File: src/rtl/hv_owt_tx_arb.sv
// ----------------------------------------------------------------------------
// hv_owt_tx_arb
// Shares the single one-wire TX frame controller among REQ_NUM requesters.
// Pending requests are arbitrated in IDLE. The winner's payload is latched,
// one wr/rd command pulse is issued together with the requester's ack, and
// then the arbiter stays busy for the frame time plus the inter-frame gap.
// Busy is timed locally because the TX controller has no busy/done output.
//
// Optional feature (compile-time macro):
//   HV_OWT_TX_ARB_PRIO_EN - requester 0 gets strict priority. The remaining
//                           requesters share round-robin among themselves.
//   When undefined, every requester, including 0, is plain round-robin.
// ----------------------------------------------------------------------------
module hv_owt_tx_arb #(
    parameter int REQ_NUM   = 3,
    parameter int REG_AW    = 7,
    parameter int DATA_W    = 16,
    parameter int FRAME_CYC = 400,
    parameter int IFG_CYC   = 8
) (
    input  logic                        i_clk,
    input  logic                        i_rst_n,
    input  logic [REQ_NUM-1:0]          i_req,
    input  logic [REQ_NUM-1:0]          i_req_wr,
    input  logic [REQ_NUM*REG_AW-1:0]   i_req_addr,
    input  logic [REQ_NUM*DATA_W-1:0]   i_req_data,
    output logic [REQ_NUM-1:0]          o_req_ack,
    output logic                        o_owt_tx_wr_cmd_vld,
    output logic                        o_owt_tx_rd_cmd_vld,
    output logic [REG_AW-1:0]           o_owt_tx_addr,
    output logic [DATA_W-1:0]           o_owt_tx_data,
    output logic [$clog2(REQ_NUM)-1:0]  o_grant_id,
    output logic                        o_busy
);

    localparam int ID_W    = $clog2(REQ_NUM);
    localparam int CNT_MAX = (FRAME_CYC > IFG_CYC) ? FRAME_CYC : IFG_CYC;
    localparam int CNT_W   = $clog2(CNT_MAX + 1);

    // Counter reload values: the counter reaches 0 in the last cycle of a phase.
    localparam logic [CNT_W-1:0] FRAME_LOAD = CNT_W'(FRAME_CYC - 1);
    localparam logic [CNT_W-1:0] GAP_LOAD   = (IFG_CYC > 0) ? CNT_W'(IFG_CYC - 1) : '0;
    localparam logic [ID_W-1:0]  LAST_ID    = ID_W'(REQ_NUM - 1);
    localparam logic [ID_W:0]    REQ_NUM_W  = (ID_W + 1)'(REQ_NUM);

    // FSM encoding
    localparam logic [1:0] ST_IDLE  = 2'd0;
    localparam logic [1:0] ST_ISSUE = 2'd1;
    localparam logic [1:0] ST_FRAME = 2'd2;
    localparam logic [1:0] ST_GAP   = 2'd3;

    logic [1:0]         state;
    logic [1:0]         state_nxt;
    logic [CNT_W-1:0]   cnt;
    logic [ID_W-1:0]    rr_ptr;
    logic [ID_W-1:0]    rr_ptr_nxt;

    logic               arb_found;
    logic [ID_W-1:0]    arb_id;
    logic [ID_W:0]      arb_sum;
    logic [ID_W-1:0]    arb_idx;
    logic               grant;

    logic               sel_wr;
    logic [REG_AW-1:0]  sel_addr;
    logic [DATA_W-1:0]  sel_data;
    logic [REQ_NUM-1:0] ack_nxt;

    // Arbitration: scan upward from rr_ptr with wrap and take the first pending request.
    always_comb begin
        arb_found = 1'b0;
        arb_id    = '0;
        arb_sum   = '0;
        arb_idx   = '0;
`ifdef HV_OWT_TX_ARB_PRIO_EN
        if (i_req[0]) begin
            arb_found = 1'b1;
        end
`endif
        for (int i = 0; i < REQ_NUM; i++) begin
            arb_sum = {1'b0, rr_ptr} + (ID_W + 1)'(i);
            if (arb_sum >= REQ_NUM_W) begin
                arb_sum = arb_sum - REQ_NUM_W;
            end
            arb_idx = arb_sum[ID_W-1:0];
            if (!arb_found && i_req[arb_idx]) begin
                arb_found = 1'b1;
                arb_id    = arb_idx;
            end
        end
    end

    // A grant can only be taken while IDLE; requests during a frame simply wait.
    assign grant = (state == ST_IDLE) && arb_found;

    // Payload mux for the winning requester, plus its one-hot ack pattern.
    always_comb begin
        sel_wr   = 1'b0;
        sel_addr = '0;
        sel_data = '0;
        ack_nxt  = '0;
        for (int k = 0; k < REQ_NUM; k++) begin
            if (arb_id == ID_W'(k)) begin
                sel_wr     = i_req_wr[k];
                sel_addr   = i_req_addr[k*REG_AW +: REG_AW];
                sel_data   = i_req_data[k*DATA_W +: DATA_W];
                ack_nxt[k] = 1'b1;
            end
        end
    end

    // Round-robin pointer moves past the winner; with priority enabled a grant to 0 leaves it alone.
    always_comb begin
        rr_ptr_nxt = rr_ptr;
        if (grant) begin
`ifdef HV_OWT_TX_ARB_PRIO_EN
            if (arb_id != '0)
`endif
            rr_ptr_nxt = (arb_id == LAST_ID) ? '0 : arb_id + ID_W'(1);
        end
    end

    // Next-state logic: ISSUE is one cycle, FRAME and GAP end when the counter hits 0.
    always_comb begin
        state_nxt = state;
        case (state)
            ST_IDLE: begin
                if (arb_found) begin
                    state_nxt = ST_ISSUE;
                end
            end
            ST_ISSUE: begin
                state_nxt = ST_FRAME;
            end
            ST_FRAME: begin
                if (cnt == '0) begin
                    state_nxt = (IFG_CYC > 0) ? ST_GAP : ST_IDLE;
                end
            end
            ST_GAP: begin
                if (cnt == '0) begin
                    state_nxt = ST_IDLE;
                end
            end
            default: begin
                state_nxt = ST_IDLE;
            end
        endcase
    end

    // State register and round-robin pointer.
    always_ff @(posedge i_clk or negedge i_rst_n) begin
        if (!i_rst_n) begin
            state  <= ST_IDLE;
            rr_ptr <= '0;
        end else begin
            state  <= state_nxt;
            rr_ptr <= rr_ptr_nxt;
        end
    end

    // Phase counter: loaded on entry to FRAME and GAP, counts down to 0 and stops there.
    always_ff @(posedge i_clk or negedge i_rst_n) begin
        if (!i_rst_n) begin
            cnt <= '0;
        end else begin
            case (state)
                ST_ISSUE: begin
                    cnt <= FRAME_LOAD;
                end
                ST_FRAME: begin
                    if (cnt == '0) begin
                        cnt <= GAP_LOAD;
                    end else begin
                        cnt <= cnt - 1'b1;
                    end
                end
                ST_GAP: begin
                    if (cnt != '0) begin
                        cnt <= cnt - 1'b1;
                    end
                end
                default: begin
                    cnt <= '0;
                end
            endcase
        end
    end

    // Registered outputs: pulses and ack for the ISSUE cycle, payload held until the next grant.
    always_ff @(posedge i_clk or negedge i_rst_n) begin
        if (!i_rst_n) begin
            o_req_ack           <= '0;
            o_owt_tx_wr_cmd_vld <= 1'b0;
            o_owt_tx_rd_cmd_vld <= 1'b0;
            o_owt_tx_addr       <= '0;
            o_owt_tx_data       <= '0;
            o_grant_id          <= '0;
            o_busy              <= 1'b0;
        end else begin
            o_req_ack           <= grant ? ack_nxt : '0;
            o_owt_tx_wr_cmd_vld <= grant && sel_wr;
            o_owt_tx_rd_cmd_vld <= grant && !sel_wr;
            o_busy              <= (state_nxt != ST_IDLE);
            if (grant) begin
                o_owt_tx_addr <= sel_addr;
                o_owt_tx_data <= sel_data;
                o_grant_id    <= arb_id;
            end
        end
    end

endmodule
File: config.mk
export PLATFORM = ihp-sg13g2
export DESIGN_NAME = hv_owt_tx_arb
export DESIGN_NICKNAME = d
export VERILOG_FILES = /design/src/rtl/hv_owt_tx_arb.sv
export SDC_FILE = /design/constraint.sdc
export NUM_CORES = 1
export LEC_CHECK = 0
export ABC_AREA = 1
export BUFFER_PORTS_ARGS = -buffer_cell sg13g2_buf_2
export CAP_MARGIN = 20
export CORE_ASPECT_RATIO = 0.6
export CORE_MARGIN = 20
export CORE_UTILIZATION = 50
export CTS_CLUSTER_SIZE = 6
export DETAILED_ROUTE_END_ITERATION = 6
export GPL_ROUTABILITY_DRIVEN = 0
export GPL_TIMING_DRIVEN = 0
export PLACE_DENSITY = 0.88
export SYNTH_ARGS = -nofsm -noshare
export SYNTH_HDL_FRONTEND = slang
export SYNTH_SLANG_ARGS = --single-unit
export TNS_END_PERCENT = 50
File: constraint.sdc
create_clock -name i_clk -period 3.3 [get_ports i_clk]
set_clock_uncertainty 0.15 [all_clocks]
set_input_delay 0.165 -clock i_clk [delete_from_list [all_inputs] [get_ports i_clk]]
set_output_delay 0.165 -clock i_clk [all_outputs]
set_load 0.1 [all_outputs]
==> results of run 1 <==
state kept, by name, summed over array words and instances, names as in the netlist:
signal               flops
o_owt_tx_data           16
o_busy                   1
rr_ptr                   2
o_grant_id               1
o_req_ack                3
o_owt_tx_addr            7
o_owt_tx_wr_cmd_vld      1
cnt                      9
o_owt_tx_rd_cmd_vld      1
state                    2
area by class of cell:
class | instances | area share, %
plain buffers | 15 | 2.47
clock buffers | 9 | 2.12
clock inverters | 5 | 0.442
inverters | 17 | 1.56
multi-input cells | 257 | 34.5
flip-flops and latches | 43 | 34.2
repair buffers | 153 | 24.7
final timing paths:
check	depth (start not counted)	slack (ns)	end
min in group asynchronous	2	0.11	o_owt_tx_wr_cmd_vld$_DFF_PN0_
max in group asynchronous	3	2.54	o_owt_tx_data[2]$_DFFE_PN0P_
worst max register to register	15	1.34	o_owt_tx_data[14]$_DFFE_PN0P_
worst max-delay path	15	1.34	o_owt_tx_data[14]$_DFFE_PN0P_
worst min-delay path	4	0.03	o_owt_tx_rd_cmd_vld$_DFF_PN0_
worst min register to register	2	0.16	cnt[8]$_DFFE_PN0P_
cell usage after synthesis:
master             n  area (um2)
sg13g2_xnor2_1     2        29.0
sg13g2_nand2b_1    2        18.1
sg13g2_nand2_2     3        32.7
sg13g2_nand2_1   111         806
sg13g2_a22oi_1     1        10.8
sg13g2_nor3_2      1        16.3
sg13g2_buf_4       1        14.5
sg13g2_nand3_1    29         263
sg13g2_dfrbpq_1   43        2110
sg13g2_and2_1      1        9.07
sg13g2_nor2_2      3        32.7
sg13g2_a21oi_1     6        54.4
sg13g2_nand2b_2    2        29.0
sg13g2_buf_8       2        47.2
sg13g2_inv_2       2        14.5
sg13g2_nor2b_1    52         472
sg13g2_xor2_1      1        14.5
sg13g2_a21o_1      1        12.7
sg13g2_inv_1      15        81.6
sg13g2_buf_2       2        18.1
sg13g2_nor3_1      3        27.2
sg13g2_o21ai_1    10        90.7
sg13g2_nor2_1     29         210
sg13g2_buf_1      10        72.6
per-layer routing:
| metal | vias to the layer above | GRT usage [%] | part of all wire, % |
|---|---|---|---|
| Metal1 | 1397 | - | - |
| Metal2 | 1215 | 24.9 | 48 |
| Metal3 | 123 | 14.7 | 44 |
| Metal4 | 2 | 0.954 | 7.6 |
| Metal5 | - | 0 | 0.11 |
logic make-up (layout without fill, tap and decap cells):
group / count (synthesis) / after routing / synth area share [%]
AND/OR/NAND/NOR: 236 / 236 / 42.7
buffers and inverters: 32 / 199 / 5.54
XOR/XNOR: 3 / 3 / 0.971
AO/OA/AOI/OAI: 18 / 18 / 3.76
flip-flops: 43 / 43 / 47.0
report_power, final:
group	switching, mW	internal [mW]
logic	0.0302	0.0574
registers	0	0.683
clock network	0.121	0.105
worst max-delay path, cell delays in order (launching register included):
cell             delay, ns
sg13g2_dfrbpq_1       0.23
sg13g2_inv_2          0.05
sg13g2_nand2_1        0.07
sg13g2_nor2b_1        0.06
sg13g2_nor2_1         0.09
sg13g2_nand2_1        0.07
sg13g2_nor2_1         0.09
sg13g2_nand3_1        0.11
sg13g2_nand2_2        0.06
sg13g2_buf_1          0.18
sg13g2_nand2_1        0.12
sg13g2_buf_2          0.12
sg13g2_buf_1          0.19
sg13g2_nor2b_1        0.13
sg13g2_nor2_1         0.08
sg13g2_nand2_1        0.04
==> reports/qor.json, run 1 <==
{
  "dpl_worst_slack": {"value": 1.43, "unit": "ns"},
  "hold_path.class": {"value": "in2reg"},
  "hold_slack": {"value": 0.0306, "unit": "ns"},
  "die-height": {"value": 113, "unit": "um"},
  "floorplan.die.width": {"value": 162, "unit": "um"},
  "total_negative_setup_slacks": {"value": 0, "unit": "ns"},
  "drt_pass1_iterations": {"value": 4},
  "cts_num_sinks": {"value": 43},
  "critical_path_fanout_max": {"value": 8},
  "power-per-cell-area": {"value": 162, "unit": "nW/um2"},
  "most_common_cell_after_layout_fill_and_taps_aside": {"value": "sg13g2_nand2_1"},
  "synthesis.nets": {"value": 409},
  "timing.final.max_slew_violations": {"value": 0},
  "worst_pin_slew": {"value": 0.384, "unit": "ns"},
  "place.detailed.instances": {"value": 461},
  "post_route_non_filler_standard_cell_count": {"value": 499},
  "post_syn_area": {"value": 4480, "unit": "um2"},
  "timing.final.setup_violations": {"value": 0},
  "io_buffer_count": {"value": 107},
  "synthDistinctLibCells": {"value": 24},
  "antennaDiodeCount": {"value": 0},
  "final.fill_count": {"value": 394},
  "final-hold-violation-count": {"value": 0},
  "cts_post_setup_buffers_inserted": {"value": 0},
  "fp.dieArea": {"value": 18400, "unit": "um2"},
  "max_fanout_violation_count": {"value": 0},
  "max_cap_viol": {"value": 0},
  "clockBufferDepth": {"value": 2},
  "metal4WireLength": {"value": 979, "unit": "um"},
  "max_freq": {"value": 511, "unit": "MHz"},
  "grtUsageTotal": {"value": 9.76, "unit": "%"},
  "number_of_buffers_inserted_by_hold_repair_at_cts": {"value": 24},
  "floorplan.initialDensity": {"value": 54.0, "unit": "%"},
  "syn_area_per_cell": {"value": 13.5, "unit": "um2"},
  "run_status": {"value": "completed"},
  "slew-limit-headroom": {"value": 84.7, "unit": "%"},
  "num_rows": {"value": 18},
  "power.static_leakage": {"value": 175, "unit": "nW"},
  "core_area": {"value": 8300, "unit": "um2"},
  "hpwlAfterDp": {"value": 10100, "unit": "um"},
  "grt_overflow_total": {"value": 0},
  "setup.worst_path.start": {"value": "rr_ptr[1]$_DFFE_PN0P_"},
  "timing.critical_path.to_type": {"value": "register"},
  "cts-buffers-inserted": {"value": 9},
  "area_taken_by_multi_input_logic_gates": {"value": 2130, "unit": "um2"},
  "number_of_antenna_violations_at_the_first_check_in_global_routing": {"value": 0},
  "arrival_time_of_the_worst_setup_path": {"value": 1.92, "unit": "ns"},
  "synthesis.yosys.warnings": {"value": 1},
  "tritoncts": {"value": "done"},
  "most-common-layout-cells": {"value": "111 x sg13g2_nand2_1, 109 x sg13g2_buf_2, 52 x sg13g2_nor2b_1"},
  "final_antenna_net_count": {"value": 0},
  "syn-instance-count": {"value": 332},
  "postSynthRegisterBits": {"value": 43},
  "final_layout_size_suffix_gt1_share": {"value": 26.5, "unit": "%"},
  "dpl_cell_area": {"value": 5610, "unit": "um2"},
  "synth.yosys.seq_area_share": {"value": 47.0, "unit": "%"},
  "grt_setup_unrepaired": {"value": "no"},
  "finalWirelength": {"value": 12800, "unit": "um"},
  "finalCriticalPeriod": {"value": 1.96, "unit": "ns"},
  "final-seq-area": {"value": 2110, "unit": "um2"},
  "drt_first_iter_violations": {"value": 214},
  "worstReg2RegStart": {"value": "rr_ptr[1]$_DFFE_PN0P_"},
  "nNetsFinal": {"value": 573},
  "design_power_total": {"value": 0.997, "unit": "mW"},
  "grt_pass1_vias": {"value": 2833},
  "route.detailed.drc": {"value": 0},
  "clk_root_buffer_cell": {"value": "sg13g2_buf_4"},
  "finished_core_util": {"value": 74.3, "unit": "%"},
  "final_design_area_no_fill": {"value": 6160, "unit": "um2"},
  "metal2Wirelength": {"value": 6190, "unit": "um"},
  "min_period_over_period": {"value": 59.3, "unit": "%"},
  "largest_net_degree_at_the_start_of_global_routing": {"value": 9},
  "route.detailed.vias_per_inst": {"value": 5.48},
  "postLayoutSetupSlackWorst": {"value": 1.34, "unit": "ns"},
  "vias": {"value": 2737},
  "worstSetupPathType": {"value": "reg2reg"},
  "worst_setup_hold_path_clk_slew": {"value": 0.05, "unit": "ns"},
  "clkLatencyLatePin": {"value": 0.23, "unit": "ns"},
  "htreeDepth": {"value": 3},
  "critical_path.startpoint_type": {"value": "register"},
  "num_ports": {"value": 108},
  "cts-resized-gates": {"value": 0},
  "metal3_length": {"value": 5640, "unit": "um"},
  "worst_hold_startpoint": {"value": "i_req_wr[1]"},
  "num_tap_cells": {"value": 0},
  "area_growth": {"value": 37.5, "unit": "%"},
  "global_route_wire_length_before_repair": {"value": 19700, "unit": "um"},
  "crit_required": {"value": 3.26, "unit": "ns"},
  "vdd_ir_drop_max": {"value": 1.69, "unit": "mV"},
  "route.detailed.wl_per_inst": {"value": 25.7, "unit": "um"}
}
Power figures use the tool's default switching activity.
==> run 2, diff against run 1 <==
--- a/config.mk
+++ b/config.mk
@@ -5,17 +5,17 @@
 export SDC_FILE = /design/constraint.sdc
 export NUM_CORES = 1
 export LEC_CHECK = 0
-export ABC_AREA = 1
+export ABC_AREA = 0
 export BUFFER_PORTS_ARGS = -buffer_cell sg13g2_buf_2
 export CAP_MARGIN = 20
 export CORE_ASPECT_RATIO = 0.6
 export CORE_MARGIN = 20
-export CORE_UTILIZATION = 50
+export CORE_UTILIZATION = 42
 export CTS_CLUSTER_SIZE = 6
 export DETAILED_ROUTE_END_ITERATION = 6
 export GPL_ROUTABILITY_DRIVEN = 0
 export GPL_TIMING_DRIVEN = 0
-export PLACE_DENSITY = 0.88
+export PLACE_DENSITY = 0.83
 export SYNTH_ARGS = -nofsm -noshare
 export SYNTH_HDL_FRONTEND = slang
 export SYNTH_SLANG_ARGS = --single-unit
==> constraint.sdc (replaced) <==
create_clock -name i_clk -period 1.7 [get_ports i_clk]
set_clock_uncertainty 0.15 [all_clocks]
set_input_delay 0.085 -clock i_clk [delete_from_list [all_inputs] [get_ports i_clk]]
set_output_delay 0.085 -clock i_clk [all_outputs]
set_load 0.1 [all_outputs]
==> reports/qor.json, run 2 <==
{
  "run_status": {"value": "completed", "change": "unchanged"},
  "total_negative_setup_slacks": {"value": 0, "unit": "ns", "change": "unchanged"},
  "grt_pass1_vias": {"value": 2625, "change": "was 2833"},
  "synthesis.yosys.warnings": {"value": 1, "change": "unchanged"},
  "largest_reg_flops": {"value": 16, "change": "unchanged"},
  "hold_path.class": {"value": "in2async", "change": "was in2reg"},
  "design_power_total": {"value": 1.99, "unit": "mW", "change": "was 0.997 mW"},
  "synthesis.nets": {"value": 270, "change": "was 409"},
  "route.detailed.vias_per_inst": {"value": 6.35, "change": "was 5.48"},
  "worst_setup_hold_path_clk_slew": {"value": 0.04, "unit": "ns", "change": "was 0.05 ns"},
  "critical_path_cell_count": {"value": 7, "change": "was 15"},
  "cts_num_sinks": {"value": 43, "change": "unchanged"},
  "grt_overflow_total": {"value": 0, "change": "unchanged"},
  "max_fanout_violation_count": {"value": 0, "change": "unchanged"},
  "postSynthRegisterBits": {"value": 43, "change": "unchanged"},
  "final_antenna_net_count": {"value": 0, "change": "unchanged"},
  "timing.final.setup_violations": {"value": 0, "change": "unchanged"},
  "post_syn_area": {"value": 3560, "unit": "um2", "change": "was 4480 um2"},
  "finalCriticalPeriod": {"value": 1.64, "unit": "ns", "change": "was 1.96 ns"},
  "dpl_worst_slack": {"value": -0.0397, "unit": "ns", "change": "was 1.43 ns"},
  "fp.dieArea": {"value": 17700, "unit": "um2", "change": "was 18400 um2"},
  "power.static_leakage": {"value": 196, "unit": "nW", "change": "was 175 nW"},
  "reg2reg_to": {"value": "o_owt_tx_data[14]$_DFFE_PN0P_", "change": "unchanged"},
  "clkLatencyLatePin": {"value": 0.23, "unit": "ns", "change": "about the same"},
  "syn_area_per_cell": {"value": 18.4, "unit": "um2", "change": "was 13.5 um2"},
  "largest_net_degree_at_the_start_of_global_routing": {"value": 9, "change": "unchanged"},
  "finished_core_util": {"value": 75.3, "unit": "%", "change": "was 74.3%"},
  "final-hold-violation-count": {"value": 0, "change": "unchanged"},
  "synth.yosys.seq_area_share": {"value": 59.2, "unit": "%", "change": "was 47.0%"},
  "num_tap_cells": {"value": 0, "change": "unchanged"},
  "postLayoutSetupSlackWorst": {"value": 0.0625, "unit": "ns", "change": "was 1.34 ns"},
  "worstSetupPathType": {"value": "reg2reg", "change": "unchanged"},
  "power-per-cell-area": {"value": 327, "unit": "nW/um2", "change": "was 162 nW/um2"},
  "r2r_slack": {"value": 0.06, "unit": "ns", "change": "was 1.34 ns"},
  "floorplan.initialDensity": {"value": 44.1, "unit": "%", "change": "was 54.0%"},
  "most_common_cell_after_layout_fill_and_taps_aside": {"value": "sg13g2_buf_2", "change": "was sg13g2_nand2_1"},
  "metal3_length": {"value": 6210, "unit": "um", "change": "was 5640 um"},
  "num_rows": {"value": 18, "change": "unchanged"},
  "path_cells": {"value": "nand2b_1, a21o_1, a21oi_2, buf_4, a22oi_1, dlygate4sd3_1, o21ai_1", "change": "was inv_2, nand2_1, nor2b_1, nor2_1, nand2_1, nor2_1, nand3_1, nand2_2, buf_1, nand2_1, buf_2, buf_1, nor2b_1, nor2_1, nand2_1"},
  "final_layout_size_suffix_gt1_share": {"value": 33.7, "unit": "%", "change": "was 26.5%"},
  "timing.final.max_slew_violations": {"value": 0, "change": "unchanged"},
  "routed.top_layer": {"value": "Metal4", "change": "was Metal5"},
  "max_cap_viol": {"value": 0, "change": "unchanged"},
  "synth.most_common_cell": {"value": "sg13g2_a22oi_1", "change": "was sg13g2_nand2_1"},
  "synthDistinctLibCells": {"value": 24, "change": "unchanged"},
  "finalWirelength": {"value": 13600, "unit": "um", "change": "was 12800 um"},
  "most-common-layout-cells": {"value": "118 x sg13g2_buf_2, 71 x sg13g2_dlygate4sd3_1, 46 x sg13g2_a22oi_1", "change": "was 111 x sg13g2_nand2_1, 109 x sg13g2_buf_2, 52 x sg13g2_nor2b_1"},
  "top_regs": {"value": "o_owt_tx_data: 16 flops, cnt: 9 flops, o_owt_tx_addr: 7 flops", "change": "unchanged"},
  "max_freq": {"value": 611, "unit": "MHz", "change": "was 511 MHz"},
  "syn-instance-count": {"value": 193, "change": "was 332"},
  "cts-buffers-inserted": {"value": 9, "change": "unchanged"},
  "drt_first_iter_violations": {"value": 296, "change": "was 214"},
  "hpwlAfterDp": {"value": 8150, "unit": "um", "change": "was 10100 um"},
  "post_route_non_filler_standard_cell_count": {"value": 409, "change": "was 499"},
  "vias": {"value": 2598, "change": "was 2737"},
  "number_of_antenna_violations_at_the_first_check_in_global_routing": {"value": 0, "change": "unchanged"},
  "slew-limit-headroom": {"value": 90.0, "unit": "%", "change": "was 84.7%"},
  "synth_top_area_share": {"value": 59.2, "unit": "%", "change": "was 47.0%"},
  "grtUsageTotal": {"value": 10.3, "unit": "%", "change": "was 9.76%"},
  "critical_path_fanout_max": {"value": 8, "change": "unchanged"},
  "place.detailed.instances": {"value": 318, "change": "was 461"},
  "hold_slack": {"value": 0.0534, "unit": "ns", "change": "was 0.0306 ns"},
  "area_growth": {"value": 70.7, "unit": "%", "change": "was 37.5%"},
  "io_buffer_count": {"value": 107, "change": "unchanged"},
  "final_design_area_no_fill": {"value": 6080, "unit": "um2", "change": "was 6160 um2"},
  "htreeDepth": {"value": 3, "change": "unchanged"},
  "route.detailed.drc": {"value": 0, "change": "unchanged"},
  "synthFlopType": {"value": "sg13g2_dfrbpq_1", "change": "unchanged"},
  "synth_comb_area_leader": {"value": "compound AO/OA/AOI/OAI gates", "change": "was simple AND/OR/NAND/NOR gates"},
  "die-height": {"value": 111, "unit": "um", "change": "was 113 um"},
  "synth_top_cells_by_count": {"value": "46 x sg13g2_a22oi_1, 43 x sg13g2_dfrbpq_1, 19 x sg13g2_nand2_1", "change": "was 111 x sg13g2_nand2_1, 52 x sg13g2_nor2b_1, 43 x sg13g2_dfrbpq_1"},
  "post_synthesis_cell_type_with_the_largest_combined_area": {"value": "sg13g2_dfrbpq_1", "change": "unchanged"},
  "synth_compound_gate_area_share": {"value": 23.7, "unit": "%", "change": "was 3.76%"},
  "drt_pass1_iterations": {"value": 4, "change": "unchanged"},
  "critPathMaxStageDelay": {"value": 0.43, "unit": "ns", "change": "was 0.23 ns"},
  "worst_r2r_path_depth": {"value": 7, "change": "was 15"},
  "timing.critical_path.to_type": {"value": "register", "change": "unchanged"},
  "arrival_time_of_the_worst_setup_path": {"value": 1.59, "unit": "ns", "change": "was 1.92 ns"},
  "num_ports": {"value": 108, "change": "unchanged"},
  "critPathSlowestCell": {"value": "sg13g2_dlygate4sd3_1", "change": "was sg13g2_dfrbpq_1"},
  "worstReg2RegStart": {"value": "rr_ptr[1]$_DFFE_PN0P_", "change": "unchanged"},
  "critical_path.startpoint_type": {"value": "register", "change": "unchanged"},
  "register_bank_with_the_most_flops": {"value": "o_owt_tx_data", "change": "unchanged"},
  "global_route_wire_length_before_repair": {"value": 19900, "unit": "um", "change": "was 19700 um"},
  "post_synthesis_xor_xnor_area_fraction": {"value": 1.22, "unit": "%", "change": "was 0.971%"},
  "synth_mux_area_share": {"value": 0, "unit": "%", "change": "unchanged"},
  "crit_required": {"value": 1.65, "unit": "ns", "change": "was 3.26 ns"},
  "dpl_cell_area": {"value": 4660, "unit": "um2", "change": "was 5610 um2"},
  "clockBufferDepth": {"value": 2, "change": "unchanged"},
  "min_period_over_period": {"value": 96.3, "unit": "%", "change": "was 59.3%"},
  "core_area": {"value": 8070, "unit": "um2", "change": "was 8300 um2"},
  "nNetsFinal": {"value": 483, "change": "was 573"},
  "synth_area_leaders": {"value": "sg13g2_dfrbpq_1 59%, sg13g2_a22oi_1 14%, sg13g2_nand2_1 3.9%, sg13g2_o21ai_1 3.6%, sg13g2_a21oi_1 2.3%", "change": "was sg13g2_dfrbpq_1 47%, sg13g2_nand2_1 18%, sg13g2_nor2b_1 11%, sg13g2_nand3_1 5.9%, sg13g2_nor2_1 4.7%"},
  "critPathTopFamily": {"value": "buffers and inverters", "change": "was simple AND/OR/NAND/NOR gates"},
  "yosys.area_share.simple": {"value": 12.1, "unit": "%", "change": "was 42.7%"},
  "worst_pin_slew": {"value": 0.251, "unit": "ns", "change": "was 0.384 ns"},
  "floorplan.die.width": {"value": 159, "unit": "um", "change": "was 162 um"},
  "clk_root_buffer_cell": {"value": "sg13g2_buf_4", "change": "unchanged"},
  "tritoncts": {"value": "done", "change": "unchanged"},
  "crit_buf_inv": {"value": 2, "change": "was 4"},
  "metal4WireLength": {"value": 1060, "unit": "um", "change": "was 979 um"},
  "metal2Wirelength": {"value": 6350, "unit": "um", "change": "was 6190 um"},
  "route.detailed.wl_per_inst": {"value": 33.3, "unit": "um", "change": "was 25.7 um"},
  "antennaDiodeCount": {"value": 0, "change": "unchanged"},
  "vdd_ir_drop_max": {"value": 6.40, "unit": "mV", "change": "was 1.69 mV"}
}
-- run 2: cell count changes after synthesis, sizes merged, moves of 11 or more --
cell   previous run  this run
inv              17         6
nand2           114        20
nand3            29         3
nor2             32         9
nor2b            52         2
a22oi             1        46
-- run 2: cells by family (layout without fill, tap and decap cells) --
logic type | Yosys count | after routing
AO/OA/AOI/OAI | 79 | 79
XOR/XNOR | 3 | 3
buffers and inverters | 18 | 234
flip-flops | 43 | 43
AND/OR/NAND/NOR | 50 | 50
-- run 2: worst max-delay path by stage --
stage,startpoint,to,slack (ns)
finish,rr_ptr[1]$_DFFE_PN0P_,o_owt_tx_data[14]$_DFFE_PN0P_,0.06
global route,state[1]$_DFF_PN0_,o_owt_tx_data[3]$_DFFE_PN0P_,-0.02
CTS,state[1]$_DFF_PN0_,o_owt_tx_addr[2]$_DFFE_PN0P_,0.02
detailed placement,state[1]$_DFF_PN0_,o_owt_tx_addr[2]$_DFFE_PN0P_,-0.04
global placement,rr_ptr[1]$_DFFE_PN0P_,o_owt_tx_data[5]$_DFFE_PN0P_,0.36
floorplan,cnt[0]$_DFFE_PN0P_,state[0]$_DFF_PN0_,0.53
-- run 2: what timing repair did --
item | in CTS | in global routing
endpoints found under the hold margin | 26 | 1
endpoints found under the setup margin | 8 | 26
hold buffers | 72 | 1
pin swaps | 0 | 6
setup buffers | 0 | 5
resized for setup | 1 | 11
-- run 2: area by class of cell --
type	count	area (um2)
plain buffers	12	107
clock buffers	9	131
clock inverters	5	27.2
fillers	280	1990
inverters	6	32.7
multi-input cells	132	1320
flip-flops and latches	43	2110
repair buffers	202	2350
-- run 2: per-layer routing --
metal	vias up	GRT usage, %
Metal1	1180	-
Metal4	0	0.768
Metal2	1254	25.4
Metal5	-	0
Metal3	164	16.4
-- run 2: power by group --
part           internal [mW]  total [mW]  switching (mW)
registers               1.33        1.33               0
clock network          0.203       0.442           0.239
logic                  0.145       0.215          0.0702
